$ cat src/rtl/icache_responder_if.sv
// Instruction-side bus of the cache: datapath fetch port, memory-controller
// fill port and the hit/miss statistics counters.
interface icache_responder_if;
   logic        imemREN;
   logic [31:0] imemaddr;
   logic        ihit;
   logic [31:0] imemload;
   logic        iREN;
   logic [31:0] iaddr;
   logic        iwait;
   logic [31:0] iload;
   logic [31:0] hit_count;
   logic [31:0] miss_count;

   // Cache side: answers fetches and issues fills
   modport slave (
      input  imemREN, imemaddr, iwait, iload,
      output ihit, imemload, iREN, iaddr, hit_count, miss_count
   );

   // Datapath / memory-controller side
   modport master (
      output imemREN, imemaddr, iwait, iload,
      input  ihit, imemload, iREN, iaddr, hit_count, miss_count
   );
endinterface

$ cat src/rtl/icache_responder.sv
// Direct-mapped, read-only instruction cache with one-word frames.
// Hits are answered combinationally in IDLE; a miss launches a single-word
// fill that always runs to completion before returning to IDLE.
module icache_responder #(
   parameter int unsigned NSETS = 16,
   parameter int unsigned TAGW  = 32 - $clog2(NSETS) - 2
) (
   input  logic               CLK,
   input  logic               nRST,
   icache_responder_if.slave  bus
);
   localparam int unsigned IDXW = $clog2(NSETS);

   typedef enum logic {IDLE, FILL} state_e;

   state_e            state_q, state_d;
   logic [NSETS-1:0]  valid_q, valid_d;
   logic [TAGW-1:0]   tag_q  [NSETS];
   logic [31:0]       data_q [NSETS];
   logic              iren_q, iren_d;
   logic [31:0]       iaddr_q, iaddr_d;
   logic [31:0]       hit_cnt_q, hit_cnt_d;
   logic [31:0]       miss_cnt_q, miss_cnt_d;

   logic [TAGW-1:0]   req_tag, fill_tag;
   logic [IDXW-1:0]   req_idx, fill_idx;
   logic              hit, fill_done;

   assign req_tag  = bus.imemaddr[31:IDXW+2];
   assign req_idx  = bus.imemaddr[IDXW+1:2];
   assign fill_tag = iaddr_q[31:IDXW+2];
   assign fill_idx = iaddr_q[IDXW+1:2];

   assign hit       = (state_q == IDLE) && bus.imemREN && valid_q[req_idx]
                      && (tag_q[req_idx] == req_tag);
   assign fill_done = (state_q == FILL) && !bus.iwait;

   // Next-state, fill request and statistics counters
   always_comb begin
      state_d    = state_q;
      valid_d    = valid_q;
      iren_d     = iren_q;
      iaddr_d    = iaddr_q;
      hit_cnt_d  = hit_cnt_q;
      miss_cnt_d = miss_cnt_q;
      case (state_q)
         IDLE: begin
            if (hit) begin
               hit_cnt_d = hit_cnt_q + 32'd1;
            end else if (bus.imemREN) begin
               iaddr_d    = {bus.imemaddr[31:2], 2'b00};
               iren_d     = 1'b1;
               miss_cnt_d = miss_cnt_q + 32'd1;
               state_d    = FILL;
            end
         end
         FILL: begin
            if (!bus.iwait) begin
               valid_d[fill_idx] = 1'b1;
               iren_d            = 1'b0;
               state_d           = IDLE;
            end
         end
         default: state_d = IDLE;
      endcase
   end

   // Control state; reset also invalidates every frame and aborts a fill
   always_ff @(posedge CLK or negedge nRST) begin
      if (!nRST) begin
         state_q    <= IDLE;
         valid_q    <= '0;
         iren_q     <= 1'b0;
         iaddr_q    <= '0;
         hit_cnt_q  <= '0;
         miss_cnt_q <= '0;
      end else begin
         state_q    <= state_d;
         valid_q    <= valid_d;
         iren_q     <= iren_d;
         iaddr_q    <= iaddr_d;
         hit_cnt_q  <= hit_cnt_d;
         miss_cnt_q <= miss_cnt_d;
      end
   end

   // Tag/data arrays: contents are qualified by valid_q, so no reset needed
   always_ff @(posedge CLK) begin
      if (fill_done) begin
         tag_q[fill_idx]  <= fill_tag;
         data_q[fill_idx] <= bus.iload;
      end
   end

   assign bus.ihit       = hit;
   assign bus.imemload   = hit ? data_q[req_idx] : '0;
   assign bus.iREN       = iren_q;
   assign bus.iaddr      = iaddr_q;
   assign bus.hit_count  = hit_cnt_q;
   assign bus.miss_count = miss_cnt_q;
endmodule

$ cat src/flat_wrapper.sv
// flat-port wrapper written by rule: the top's interface ports become plain ports
module icache_responder_flat 
#(
   parameter int unsigned NSETS = 16,
   parameter int unsigned TAGW  = 32 - $clog2(NSETS) - 2
)
  (CLK, nRST, bus_imemREN, bus_imemaddr, bus_iwait, bus_iload, bus_ihit, bus_imemload, bus_iREN, bus_iaddr, bus_hit_count, bus_miss_count);
  icache_responder_if bus_i ();
  input  logic CLK;
  input  logic nRST;
  input wire logic [$bits(bus_i.imemREN)-1:0] bus_imemREN;
  input wire logic [$bits(bus_i.imemaddr)-1:0] bus_imemaddr;
  input wire logic [$bits(bus_i.iwait)-1:0] bus_iwait;
  input wire logic [$bits(bus_i.iload)-1:0] bus_iload;
  output wire logic [$bits(bus_i.ihit)-1:0] bus_ihit;
  output wire logic [$bits(bus_i.imemload)-1:0] bus_imemload;
  output wire logic [$bits(bus_i.iREN)-1:0] bus_iREN;
  output wire logic [$bits(bus_i.iaddr)-1:0] bus_iaddr;
  output wire logic [$bits(bus_i.hit_count)-1:0] bus_hit_count;
  output wire logic [$bits(bus_i.miss_count)-1:0] bus_miss_count;
  assign bus_i.imemREN = bus_imemREN;
  assign bus_i.imemaddr = bus_imemaddr;
  assign bus_i.iwait = bus_iwait;
  assign bus_i.iload = bus_iload;
  assign bus_ihit = bus_i.ihit;
  assign bus_imemload = bus_i.imemload;
  assign bus_iREN = bus_i.iREN;
  assign bus_iaddr = bus_i.iaddr;
  assign bus_hit_count = bus_i.hit_count;
  assign bus_miss_count = bus_i.miss_count;
  icache_responder #(.NSETS(NSETS), .TAGW(TAGW)) u_core (.CLK(CLK), .nRST(nRST), .bus(bus_i));
endmodule
$ cat config.mk
export PLATFORM = ihp-sg13g2
export DESIGN_NAME = icache_responder_flat
export DESIGN_NICKNAME = d
export VERILOG_FILES = /design/src/rtl/icache_responder_if.sv /design/src/rtl/icache_responder.sv /design/src/flat_wrapper.sv
export SDC_FILE = /design/constraint.sdc
export NUM_CORES = 1
export LEC_CHECK = 0
export ABC_AREA = 0
export ABC_CLOCK_PERIOD_IN_PS = 5100
export BUFFER_PORTS_ARGS = -buffer_cell sg13g2_buf_1
export CAP_MARGIN = 0
export CORE_MARGIN = 20
export CORE_UTILIZATION = 30
export DETAILED_ROUTE_END_ITERATION = 8
export GPL_ROUTABILITY_DRIVEN = 0
export PLACE_DENSITY = 0.53
export SLEW_MARGIN = 10
export SYNTH_ARGS = -nofsm -noshare
export SYNTH_HDL_FRONTEND = slang
export SYNTH_SLANG_ARGS = --single-unit
$ cat constraint.sdc
create_clock -name CLK -period 5.1 [get_ports CLK]
set_input_delay 0.765 -clock CLK [delete_from_list [all_inputs] [get_ports CLK]]
set_output_delay 0.765 -clock CLK [all_outputs]
set_load 0.1 [all_outputs]
==> results of run 1 <==
-- flip-flops by register name, indices dropped and copies added, names as in the netlist --
signal	cells
u_core.bus.hit_count	32
u_core.bus.iREN	1
u_core.bus.iaddr	30
u_core.bus.miss_count	32
u_core.data_q	512
u_core.state_q	1
u_core.tag_q	416
u_core.valid_q	16
-- kinds of logic (layout without fill, tap and decap cells) --
kind of cell | count (synthesis) | in the layout | synth area share (%)
AND/OR/NAND/NOR | 270 | 270 | 2.93
AO/OA/AOI/OAI | 34 | 34 | 0.398
flip-flops | 1040 | 1040 | 57.9
other | 2 | 930 | 0.0165
buffers and inverters | 390 | 827 | 4.50
XOR/XNOR | 105 | 105 | 1.73
multiplexers | 1297 | 1297 | 32.5
-- layout by cell type (no fill, tap or decap), types with 3 or more instances in the layout --
cell | synthesis | final
xnor2_1 | 70 | 70
mux2_1 | 1044 | 1044
buf_8 | 36 | 37
nor4_2 | 3 | 3
or3_1 | 5 | 5
mux4_1 | 253 | 253
nor2_1 | 36 | 36
or2_1 | 18 | 18
o21ai_1 | 17 | 17
inv_1 | 18 | 18
and3_1 | 10 | 10
inv_2 | 4 | 4
nand2b_1 | 5 | 5
a221oi_1 | 4 | 4
buf_16 | 12 | 181
nand3_1 | 29 | 29
and4_1 | 8 | 8
a21oi_1 | 5 | 5
nor3_1 | 31 | 31
nand2_1 | 29 | 29
buf_4 | 11 | 6
dfrbpq_1 | 1040 | 1040
xor2_1 | 35 | 35
a21o_1 | 3 | 3
nor4_1 | 15 | 15
buf_2 | 18 | 31
nand4_1 | 27 | 27
a22oi_1 | 5 | 5
buf_1 | 290 | 549
and2_1 | 45 | 45
tiehi | 1 | 928
-- routing by layer --
| layer | up-vias | share of wire (%) |
|---|---|---|
| Metal4 | 15 | 0.69 |
| Metal1 | 14321 | - |
| Metal2 | 12666 | 51 |
| Metal5 | - | 0.047 |
| Metal3 | 144 | 48 |
-- cell type report --
cell class / count / share of cell area [%]
sequential: 1040 / 48.8
clock buffer: 181 / 7.87
inverter: 23 / 0.132
multi-input combinational: 1706 / 31.7
timing repair buffer: 623 / 5.01
tie: 930 / 6.47
-- through the flow --
step	hold WS, ns	instances	total power [µW]
4_1_cts	0.282	4503	28800
6_report	0.276	4503	28600
3_5_place_dp	0.275	4322	21000
3_3_place_gp	0.273	4322	20900
5_1_grt	0.296	4503	29700
2_1_floorplan	0.263	4066	19800
-- synth_stat cells --
cell type	number
or2_1	18
xor2_1	35
nor3_2	2
nand2_2	2
nor4_2	3
inv_2	4
a221oi_1	4
mux2_1	1044
nor4_1	15
buf_2	18
xnor2_1	70
o21ai_1	17
nor3_1	31
buf_4	11
dfrbpq_1	1040
buf_1	290
nand3_1	29
nand3b_1	2
inv_1	18
a21o_1	3
nand4_1	27
mux4_1	253
a21oi_1	5
and2_1	45
and4_1	8
or3_1	5
buf_8	36
a22oi_1	5
nor2_1	36
nor2b_1	2
nand2_1	29
buf_16	12
nand2b_2	1
nand2b_1	5
tiehi	1
and3_1	10
tielo	1
inv_4	1
-- power breakdown --
| group | switching, µW | internal [µW] |
|---|---|---|
| logic | 1590 | 2610 |
| registers | 1120 | 15500 |
| clock network | 2600 | 5170 |
| total | 5320 | 23300 |
-- critical path, stage by stage --
cell and delay [ns]:
buf_1 0.29, buf_4 0.28, buf_1 0.22, mux4_1 0.28, nor3_1 0.12, nor4_2 0.08, xnor2_1 0.22, nand4_1 0.17
nor4_2 0.21, nand4_1 0.27, inv_4 0.19, buf_8 0.14, buf_1 0.17, and2_1 0.14, buf_8 0.11
-- path summary, 6_finish.rpt --
kind | startpoint | slack [ns] | cells past startpoint | end
worst max-delay path | bus_imemaddr[4] | 0.64 | 15 | bus_imemload[25]
min in group asynchronous | nRST | 0.63 | 1 | u_core.bus.hit_count[9]
max in group asynchronous | nRST | 3.27 | 5 | u_core.bus.iaddr[18]
worst min register to register | u_core.bus.miss_count[31] | 0.28 | 1 | u_core.bus.miss_count[31]
worst min-delay path | u_core.bus.miss_count[31] | 0.28 | 1 | u_core.bus.miss_count[31]
worst max register to register | u_core.tag_q[10][21] | 2.33 | 14 | u_core.bus.miss_count[24]
==> metrics.txt, run 1 <==
Worst-path clk slew=0.03 ns; multi-input logic area=33000 µm²; worst endpoint data arrival time=3.70 ns; Metal4 wire len=1230 µm; number of remaining DRC errors=0; Yosys top cell area share=57.9%; total number of vias=27146; pre-CTS setup slack=0.448 ns; H-tree depth=5; Post-CTS Setup Bufs=0; # Taps=0; ant diodes=0; Clock Latency Late Sink=0.43 ns; GR Layer Usage Metal4=0%; outcome=finished with violations; HP Class=register to register; Hold Buf Count CTS=0; largest cells by area after synthesis=dfrbpq_1, mux2_1, mux4_1; Startpoint Class=primary input; cts repair resizes=0; Die ar.=338000 µm²; Final Cell Area=104000 µm²; RSZ-0062 raised after global routing=no; IO Pins=198; Area growth, synth to finish=18.6%; Pleak=12.4 µW; share of the clock period used by the worst path=87.5%; first-pass iteration count of the detailed router=4; Root Buffer=buf_16; CTS sink count=1040; power density over the cells=275 nW/µm²; max-fanout violation count=1; headroom to the max-slew limit=71.5%; post-synthesis instance total=3138; failing checks=fanout limit; Metal3 Resource Use GR=12.1%; post-DR vias/cell=6.03; Peak Freq=0.224 GHz; GRT Metal2 Usage=15.3%; final setup violation count=0; Starting Density=30.3%; Final Max Slew Viols=0; CP Max Fanout=8; Routed Wire Length=179000 µm; Metal3 wire len=86200 µm; register area share after synthesis=57.9%; DP Wirelength=131000 µm; Fillers=17455; Initial DRC Count=915; Period minus WS final=4.46 ns; Netlist cell types=38; Syn Area/Cell=28.0 µm²; fraction of layout cells with a size suffix above 1=5.95%; vias in the first global route=30543; YS warnings=1; flops & latches, synth=1040; final hold violations=0; max cap viols=0; antenna violations before repair=8; first-pass GRT wire length=260000 µm; Worst Path Class, Setup=primary input to primary output; skew final=0.0202 ns; final worst slack=0.638 ns; Clock Path Buffers=4; total overflow reported by the global router=0; die width=581 µm; post-synth top area cell=dfrbpq_1; CTS tree=done; number of CTS-inserted buffers=179; fin nets=4571; I/O Buffers=193; Die H=581 µm; fin util=35.9%; Routed wire per std cell=39.7 µm; worst vdd ir=5050 µV; most used routing layer=Metal2; Reg area=50900 µm²; setup TNS=0 ns; Routed Antenna Nets=0; Core ar.=290000 µm²; Worst Tran Pin Value=0.715 ns; GRT Total Usage=6.79%; mapped cell area=88000 µm²; largest net degree at the start of global routing=17; critical path endpoint category=primary output; CP required=4.34 ns; wl on Metal2=91200 µm; row count=142; placed cell area=96100 µm²
Power figures use the tool's default switching activity.
==> run 2, diff against run 1 <==
--- a/config.mk
+++ b/config.mk
@@ -5,15 +5,17 @@
 export SDC_FILE = /design/constraint.sdc
 export NUM_CORES = 1
 export LEC_CHECK = 0
-export ABC_AREA = 0
+export ABC_AREA = 1
 export ABC_CLOCK_PERIOD_IN_PS = 5100
 export BUFFER_PORTS_ARGS = -buffer_cell sg13g2_buf_1
 export CAP_MARGIN = 0
-export CORE_MARGIN = 20
+export CELL_PAD_IN_SITES_DETAIL_PLACEMENT = 1
+export CELL_PAD_IN_SITES_GLOBAL_PLACEMENT = 2
+export CORE_MARGIN = 24
 export CORE_UTILIZATION = 30
 export DETAILED_ROUTE_END_ITERATION = 8
 export GPL_ROUTABILITY_DRIVEN = 0
-export PLACE_DENSITY = 0.53
+export PLACE_DENSITY = 0.69
 export SLEW_MARGIN = 10
 export SYNTH_ARGS = -nofsm -noshare
 export SYNTH_HDL_FRONTEND = slang
==> metrics.txt, run 2 <==
largest reg by FF count=u_core.data_q; most used cells in the layout excluding fill and tap cells=nand2_1, o21ai_1, dfrbpq_1; Routed Antenna Nets=0; antenna violations before repair=1; Metal4 wire len=2240 µm; critical path endpoint category=primary output; largest registers=u_core.data_q (512), u_core.tag_q (416); skew final=0.0168 ns; hold_sp=u_core.data_q[8][28]; Hold WS=0.284 ns; max cap viols=0; CP required=4.34 ns; first-pass iteration count of the detailed router=5; Final Cell Area=109000 µm²; Final Max Slew Viols=0; Routed Wire Length=236000 µm; CP peak stage delay=0.27 ns; Starting Density=30.3%; failing checks=fanout limit; Setup crit start=bus_imemaddr[4]; I/O Buffers=193; CTS tree=done; Post-synth top cells=nand2_1, o21ai_1, dfrbpq_1; max reg flops=512; setup TNS=0 ns; commonest non-fill, non-tap cell in the layout=nand2_1; mux contribution to synthesized area=0.849%; Root Buffer=buf_16; critical path's slowest cell=buf_1; post-synthesis instance total=5815; worst endpoint data arrival time=3.82 ns; Clock Latency Late Sink=0.43 ns; IO Pins=198; Worst Path Class, Setup=primary input to primary output; first-pass GRT wire length=346000 µm; fin nets=7438; placed cell area=101000 µm²; Post-CTS Setup Bufs=0; worst vdd ir=12100 µV; Syn Area/Cell=15.8 µm²; power density over the cells=255 nW/µm²; row count=145; Metal3 wire len=112000 µm; register area share after synthesis=55.5%; post-synthesis compound-gate area fraction=16.0%; Core ar.=303000 µm²; headroom to the max-slew limit=60.5%; Clock Path Buffers=4; share of the clock period used by the worst path=90.0%; Die H=601 µm; Reg2Reg Launch Point=u_core.tag_q[5][1]; total number of vias=42208; Initial DRC Count=1622; outcome=finished with violations; H-tree depth=5; Pleak=12.0 µW; worst hold stages=2; wl on Metal2=121000 µm; max-fanout violation count=2; Period minus WS final=4.59 ns; Worst Reg-to-Reg Cells=21; DP Wirelength=182000 µm; final setup violation count=0; post-DR vias/cell=5.73; Peak Freq=0.218 GHz; largest family of logic cells by synthesized area=simple AND/OR/NAND/NOR gates; CP cell instances=buf_1 > buf_1 > buf_1 > buf_1 > buf_1 > buf_1 > buf_1 > buf_1 > buf_1 > buf_1 > a21oi_1 > o21ai_1 > o21ai_1 > o21ai_1 > a21o_1 > a21oi_1 > buf_8; flops & latches, synth=1040; # Taps=0; most numerous cell in the Yosys netlist=nand2_1; CP Max Fanout=8; CTS sink count=1040; Worst-path clk slew=0.02 ns; fraction of layout cells with a size suffix above 1=4.10%; Area growth, synth to finish=18.9%; number of remaining DRC errors=0; Most used DFF post-synth=dfrbpq_1; vias in the first global route=45190; RSZ-0062 raised after global routing=no; Routed wire per std cell=32.0 µm; post-synth top area cell=dfrbpq_1; Yosys top cell area share=55.5%; Worst Tran Pin Value=0.991 ns; die width=601 µm; largest cells by area after synthesis=dfrbpq_1, o21ai_1, nand2_1; number of CTS-inserted buffers=179; mapped cell area=91900 µm²; XOR/XNOR share of the synthesized area=0.790%; cts repair resizes=0; total overflow reported by the global router=0; Startpoint Class=primary input; Max Used Layer=Metal5; YS warnings=1; Hold Buf Count CTS=0; synthesized-area fraction occupied by and/or/nand/nor cells=18.7%; HP Class=register to register; largest net degree at the start of global routing=17; Netlist cell types=37; Die ar.=362000 µm²; final hold violations=0; CP dominant cell by count=buf_1; GRT Total Usage=8.27%
-- run 2: stage by stage --
step	cells	power, µW	utilization [%]	setup WS (ns)
after global routing	7370	29100	36.0	0.189
after floorplan	6743	18900	-	1.43
after detailed placement	7189	20100	33.3	0.424
final	7371	27900	36.0	0.511
after CTS	7370	28000	36.0	0.415
after global placement	7189	20000	33.3	0.453
-- run 2: cell type report --
cell class	count	area, µm²
multi-input cells	3850	33300
inverters	405	2250
flip-flops and latches	1040	50900
diodes	1	5.44
tie cells	930	6750
clock buffers	181	8210
repair buffers	964	7730
fillers	21553	194000
-- run 2: path summary, 6_finish.rpt --
kind | endpoint | slack (ns)
setup / recovery | bus_imemload[16] | 0.51
hold / removal | u_core.data_q[8][28] | 0.28
setup reg to reg | u_core.bus.miss_count[31] | 2.21
hold reg to reg | u_core.data_q[8][28] | 0.28
max in group asynchronous | u_core.bus.iaddr[3] | 3.48
min in group asynchronous | u_core.bus.hit_count[25] | 0.69
-- run 2: critical path, delay by kind of cell --
family | cells | cell delay [ns]
buffers and inverters | 11 | 2.35
AOI/OAI and AO/OA | 6 | 0.68
-- run 2: per-layer routing --
layer | global-route usage [%] | vias to the layer above
Metal5 | 0 | -
Metal4 | 0.00227 | 9
Metal3 | 14.4 | 306
Metal2 | 19.0 | 19809
Metal1 | - | 22084
-- run 2: logic make-up (layout without fill, tap and decap cells) --
kind of cell / Yosys count / in the layout
AOI/OAI and AO/OA: 1601 / 1601
other: 2 / 931
buffers and inverters: 923 / 1550
DFF: 1040 / 1040
and+or+nand+nor: 2156 / 2156
muxes: 43 / 43
xor gates and xnor gates: 50 / 50
-- run 2: where the power goes --
part | total (µW) | switching, µW | internal [µW]
combinational | 3880 | 2400 | 1490
sequential | 16200 | 982 | 15200
clock | 7840 | 2670 | 5170
==> run 3, diff against run 2 <==
==> constraint.sdc (replaced) <==
create_clock -name CLK -period 5.1 [get_ports CLK]
set_input_delay 1.02 -clock CLK [delete_from_list [all_inputs] [get_ports CLK]]
set_output_delay 1.02 -clock CLK [all_outputs]
set_load 0.1 [all_outputs]
==> metrics.txt, run 3 (same netlist as run 2, synthesis figures left out) <==
outcome=finished with violations; failing checks=fanout limit; pre-CTS setup slack=-0.0751 ns; skew final=0.0147 ns; sw frac=21.6%; H-tree depth=5; Power Internal=21800 µW; Clock Path Buffers=4; worst hold stages=1; vias in the first global route=45387; Worst Reg-to-Reg Cells=24; Initial DRC Count=1566; number of CTS-inserted buffers=179; largest registers=u_core.data_q (512), u_core.tag_q (416); most used routing layer=Metal2; Final Cell Area=110000 µm²; post-DR vias/cell=5.70; commonest non-fill, non-tap cell in the layout=nand2_1; Routed wire per std cell=31.7 µm; NetSw=6030 µW; largest reg by FF count=u_core.data_q; largest net degree at the start of global routing=17; total number of vias=42201; die width=601 µm; Worst Tran Pin Value=1.10 ns; GRT Total Usage=8.25%; Core ar.=303000 µm²; GR Layer Usage Metal4=0.00340%; final hold violations=0; total overflow reported by the global router=0; max reg flops=512; worst flop-to-flop path endpoint=u_core.bus.miss_count[31]; Starting Density=30.3%; Post-CTS Setup Bufs=0; max cap viols=0; RSZ-0062 raised after global routing=no; row count=145; Worst Path Class, Setup=primary input to primary output; Fillers=21582; Final Max Slew Viols=0; Setup crit start=bus_imemaddr[4]; CP required=4.08 ns; Flop pwr share=57.9%; first-pass iteration count of the detailed router=4; headroom to the max-slew limit=55.9%; Metal3 Resource Use GR=14.4%; number of remaining DRC errors=0; critical path endpoint category=primary output; DP Wirelength=182000 µm; Routed Wire Length=235000 µm; first-pass GRT wire length=345000 µm; antenna violations before repair=3; Clock Latency Late Sink=0.43 ns; IO Pins=198; Comb power frac=13.9%; placed cell area=102000 µm²; Hold Buf Count CTS=0; Worst-path clk slew=0.02 ns; Die ar.=362000 µm²; HP Class=register to register; register-to-register setup slack=2.24 ns; Clk pwr share=28.2%; share of the clock period used by the worst path=93.5%; hold endpoint=u_core.bus.miss_count[6]; Startpoint Class=primary input; final worst slack=0.329 ns; CTS tree=done; power density over the cells=254 nW/µm²; worst endpoint data arrival time=3.75 ns; # Taps=0; Period minus WS final=4.77 ns; I/O Buffers=193; CP Max Fanout=8; Root Buffer=buf_16; Routed Antenna Nets=0; Die H=601 µm; CTS sink count=1040; GRT Metal2 Usage=19.0%; final setup violation count=0; max-fanout violation count=2; Peak Freq=0.210 GHz; hold_sp=u_core.bus.miss_count[6]; worst vdd ir=25100 µV; Reg2Reg Launch Point=u_core.tag_q[6][10]; Area growth, synth to finish=19.5%; fin nets=7470; Pleak=12.0 µW; fraction of layout cells with a size suffix above 1=4.62%; most used cells in the layout excluding fill and tap cells=nand2_1, o21ai_1, dfrbpq_1
[run 3: cell types whose count changed in the layout (fill, tap and decap cells not counted)]
cell | before | now
nand2_2 | 15 | 16
nand2_1 | 1334 | 1333
buf_4 | 9 | 10
inv_1 | 400 | 399
buf_8 | 37 | 53
inv_2 | 2 | 3
buf_1 | 880 | 874
buf_2 | 38 | 59
[run 3: through the flow]
stage / TNS (ns) / hold slack [ns] / utilization, % / instances / power (µW)
floorplan: 0 / 0.263 / - / 6743 / 18900
global placement: -0.133 / 0.269 / 33.5 / 7221 / 19900
detailed placement: -0.173 / 0.279 / 33.5 / 7221 / 20100
CTS: 0 / 0.287 / 36.2 / 7402 / 28000
global route: 0 / 0.296 / 36.2 / 7402 / 29100
finish: 0 / 0.283 / 36.2 / 7403 / 27900
[run 3: worst max-delay path, cell delays in order]
cell and delay (ns):
buf_2 0.17, buf_4 0.19, buf_1 0.11, buf_2 0.15
buf_1 0.17, nor2_1 0.06, nand3b_1 0.11, nand3_1 0.06
nand3_1 0.24, nand3_1 0.13, nand2_1 0.08, nor2_1 0.08
nand2_1 0.07, nor2_1 0.08, nand2_2 0.13, buf_4 0.12
nor2_2 0.06, inv_2 0.12, buf_8 0.13, buf_1 0.08
a21oi_1 0.11, buf_2 0.14, buf_8 0.12
[run 3: how the worst max path moves through the flow]
| stage | to | slack [ns] |
|---|---|---|
| 6_report | bus_imemload[29] | 0.33 |
| 2_1_floorplan | bus_imemload[22] | 0.92 |
| 3_5_place_dp | bus_imemload[29] | -0.08 |
| 3_3_place_gp | bus_imemload[29] | -0.07 |
| 5_1_grt | bus_imemload[29] | 0.009 |
| 4_1_cts | bus_imemload[29] | 0.09 |
[run 3: metal layers]
metal / wire length, µm / share of wire [%] / vias up
Metal5: 36 / 0.015 / -
Metal4: 1930 / 0.82 / 6
Metal3: 112000 / 48 / 294
Metal2: 121000 / 52 / 19703
Metal1: - / - / 22198
[run 3: what timing repair did]
item / in CTS / in global routing
cloned: 0 / 0
resized for setup: 1 / 5
setup endpoints to repair: 8 / 12
[run 3: area by class of cell]
type	instances	area [µm²]	area share (%)
Sequential cell	1040	50900	46.4
Multi-Input combinational cell	3850	33300	30.4
Timing Repair Buffer	996	8270	7.54
Clock buffer	181	8210	7.48
Tie cell	930	6750	6.15
Inverter	405	2250	2.05
Antenna cell	1	5.44	0.00496
[run 3: power groups by stage]
stage / registers, µW / logic, µW / clock network (µW)
after floorplan: 16200 / 2700 / 0
after global placement: 16200 / 3750 / 0
after detailed placement: 16300 / 3870 / 0
after CTS: 16200 / 3900 / 7930
after global routing: 16400 / 4440 / 8250
final: 16200 / 3880 / 7850
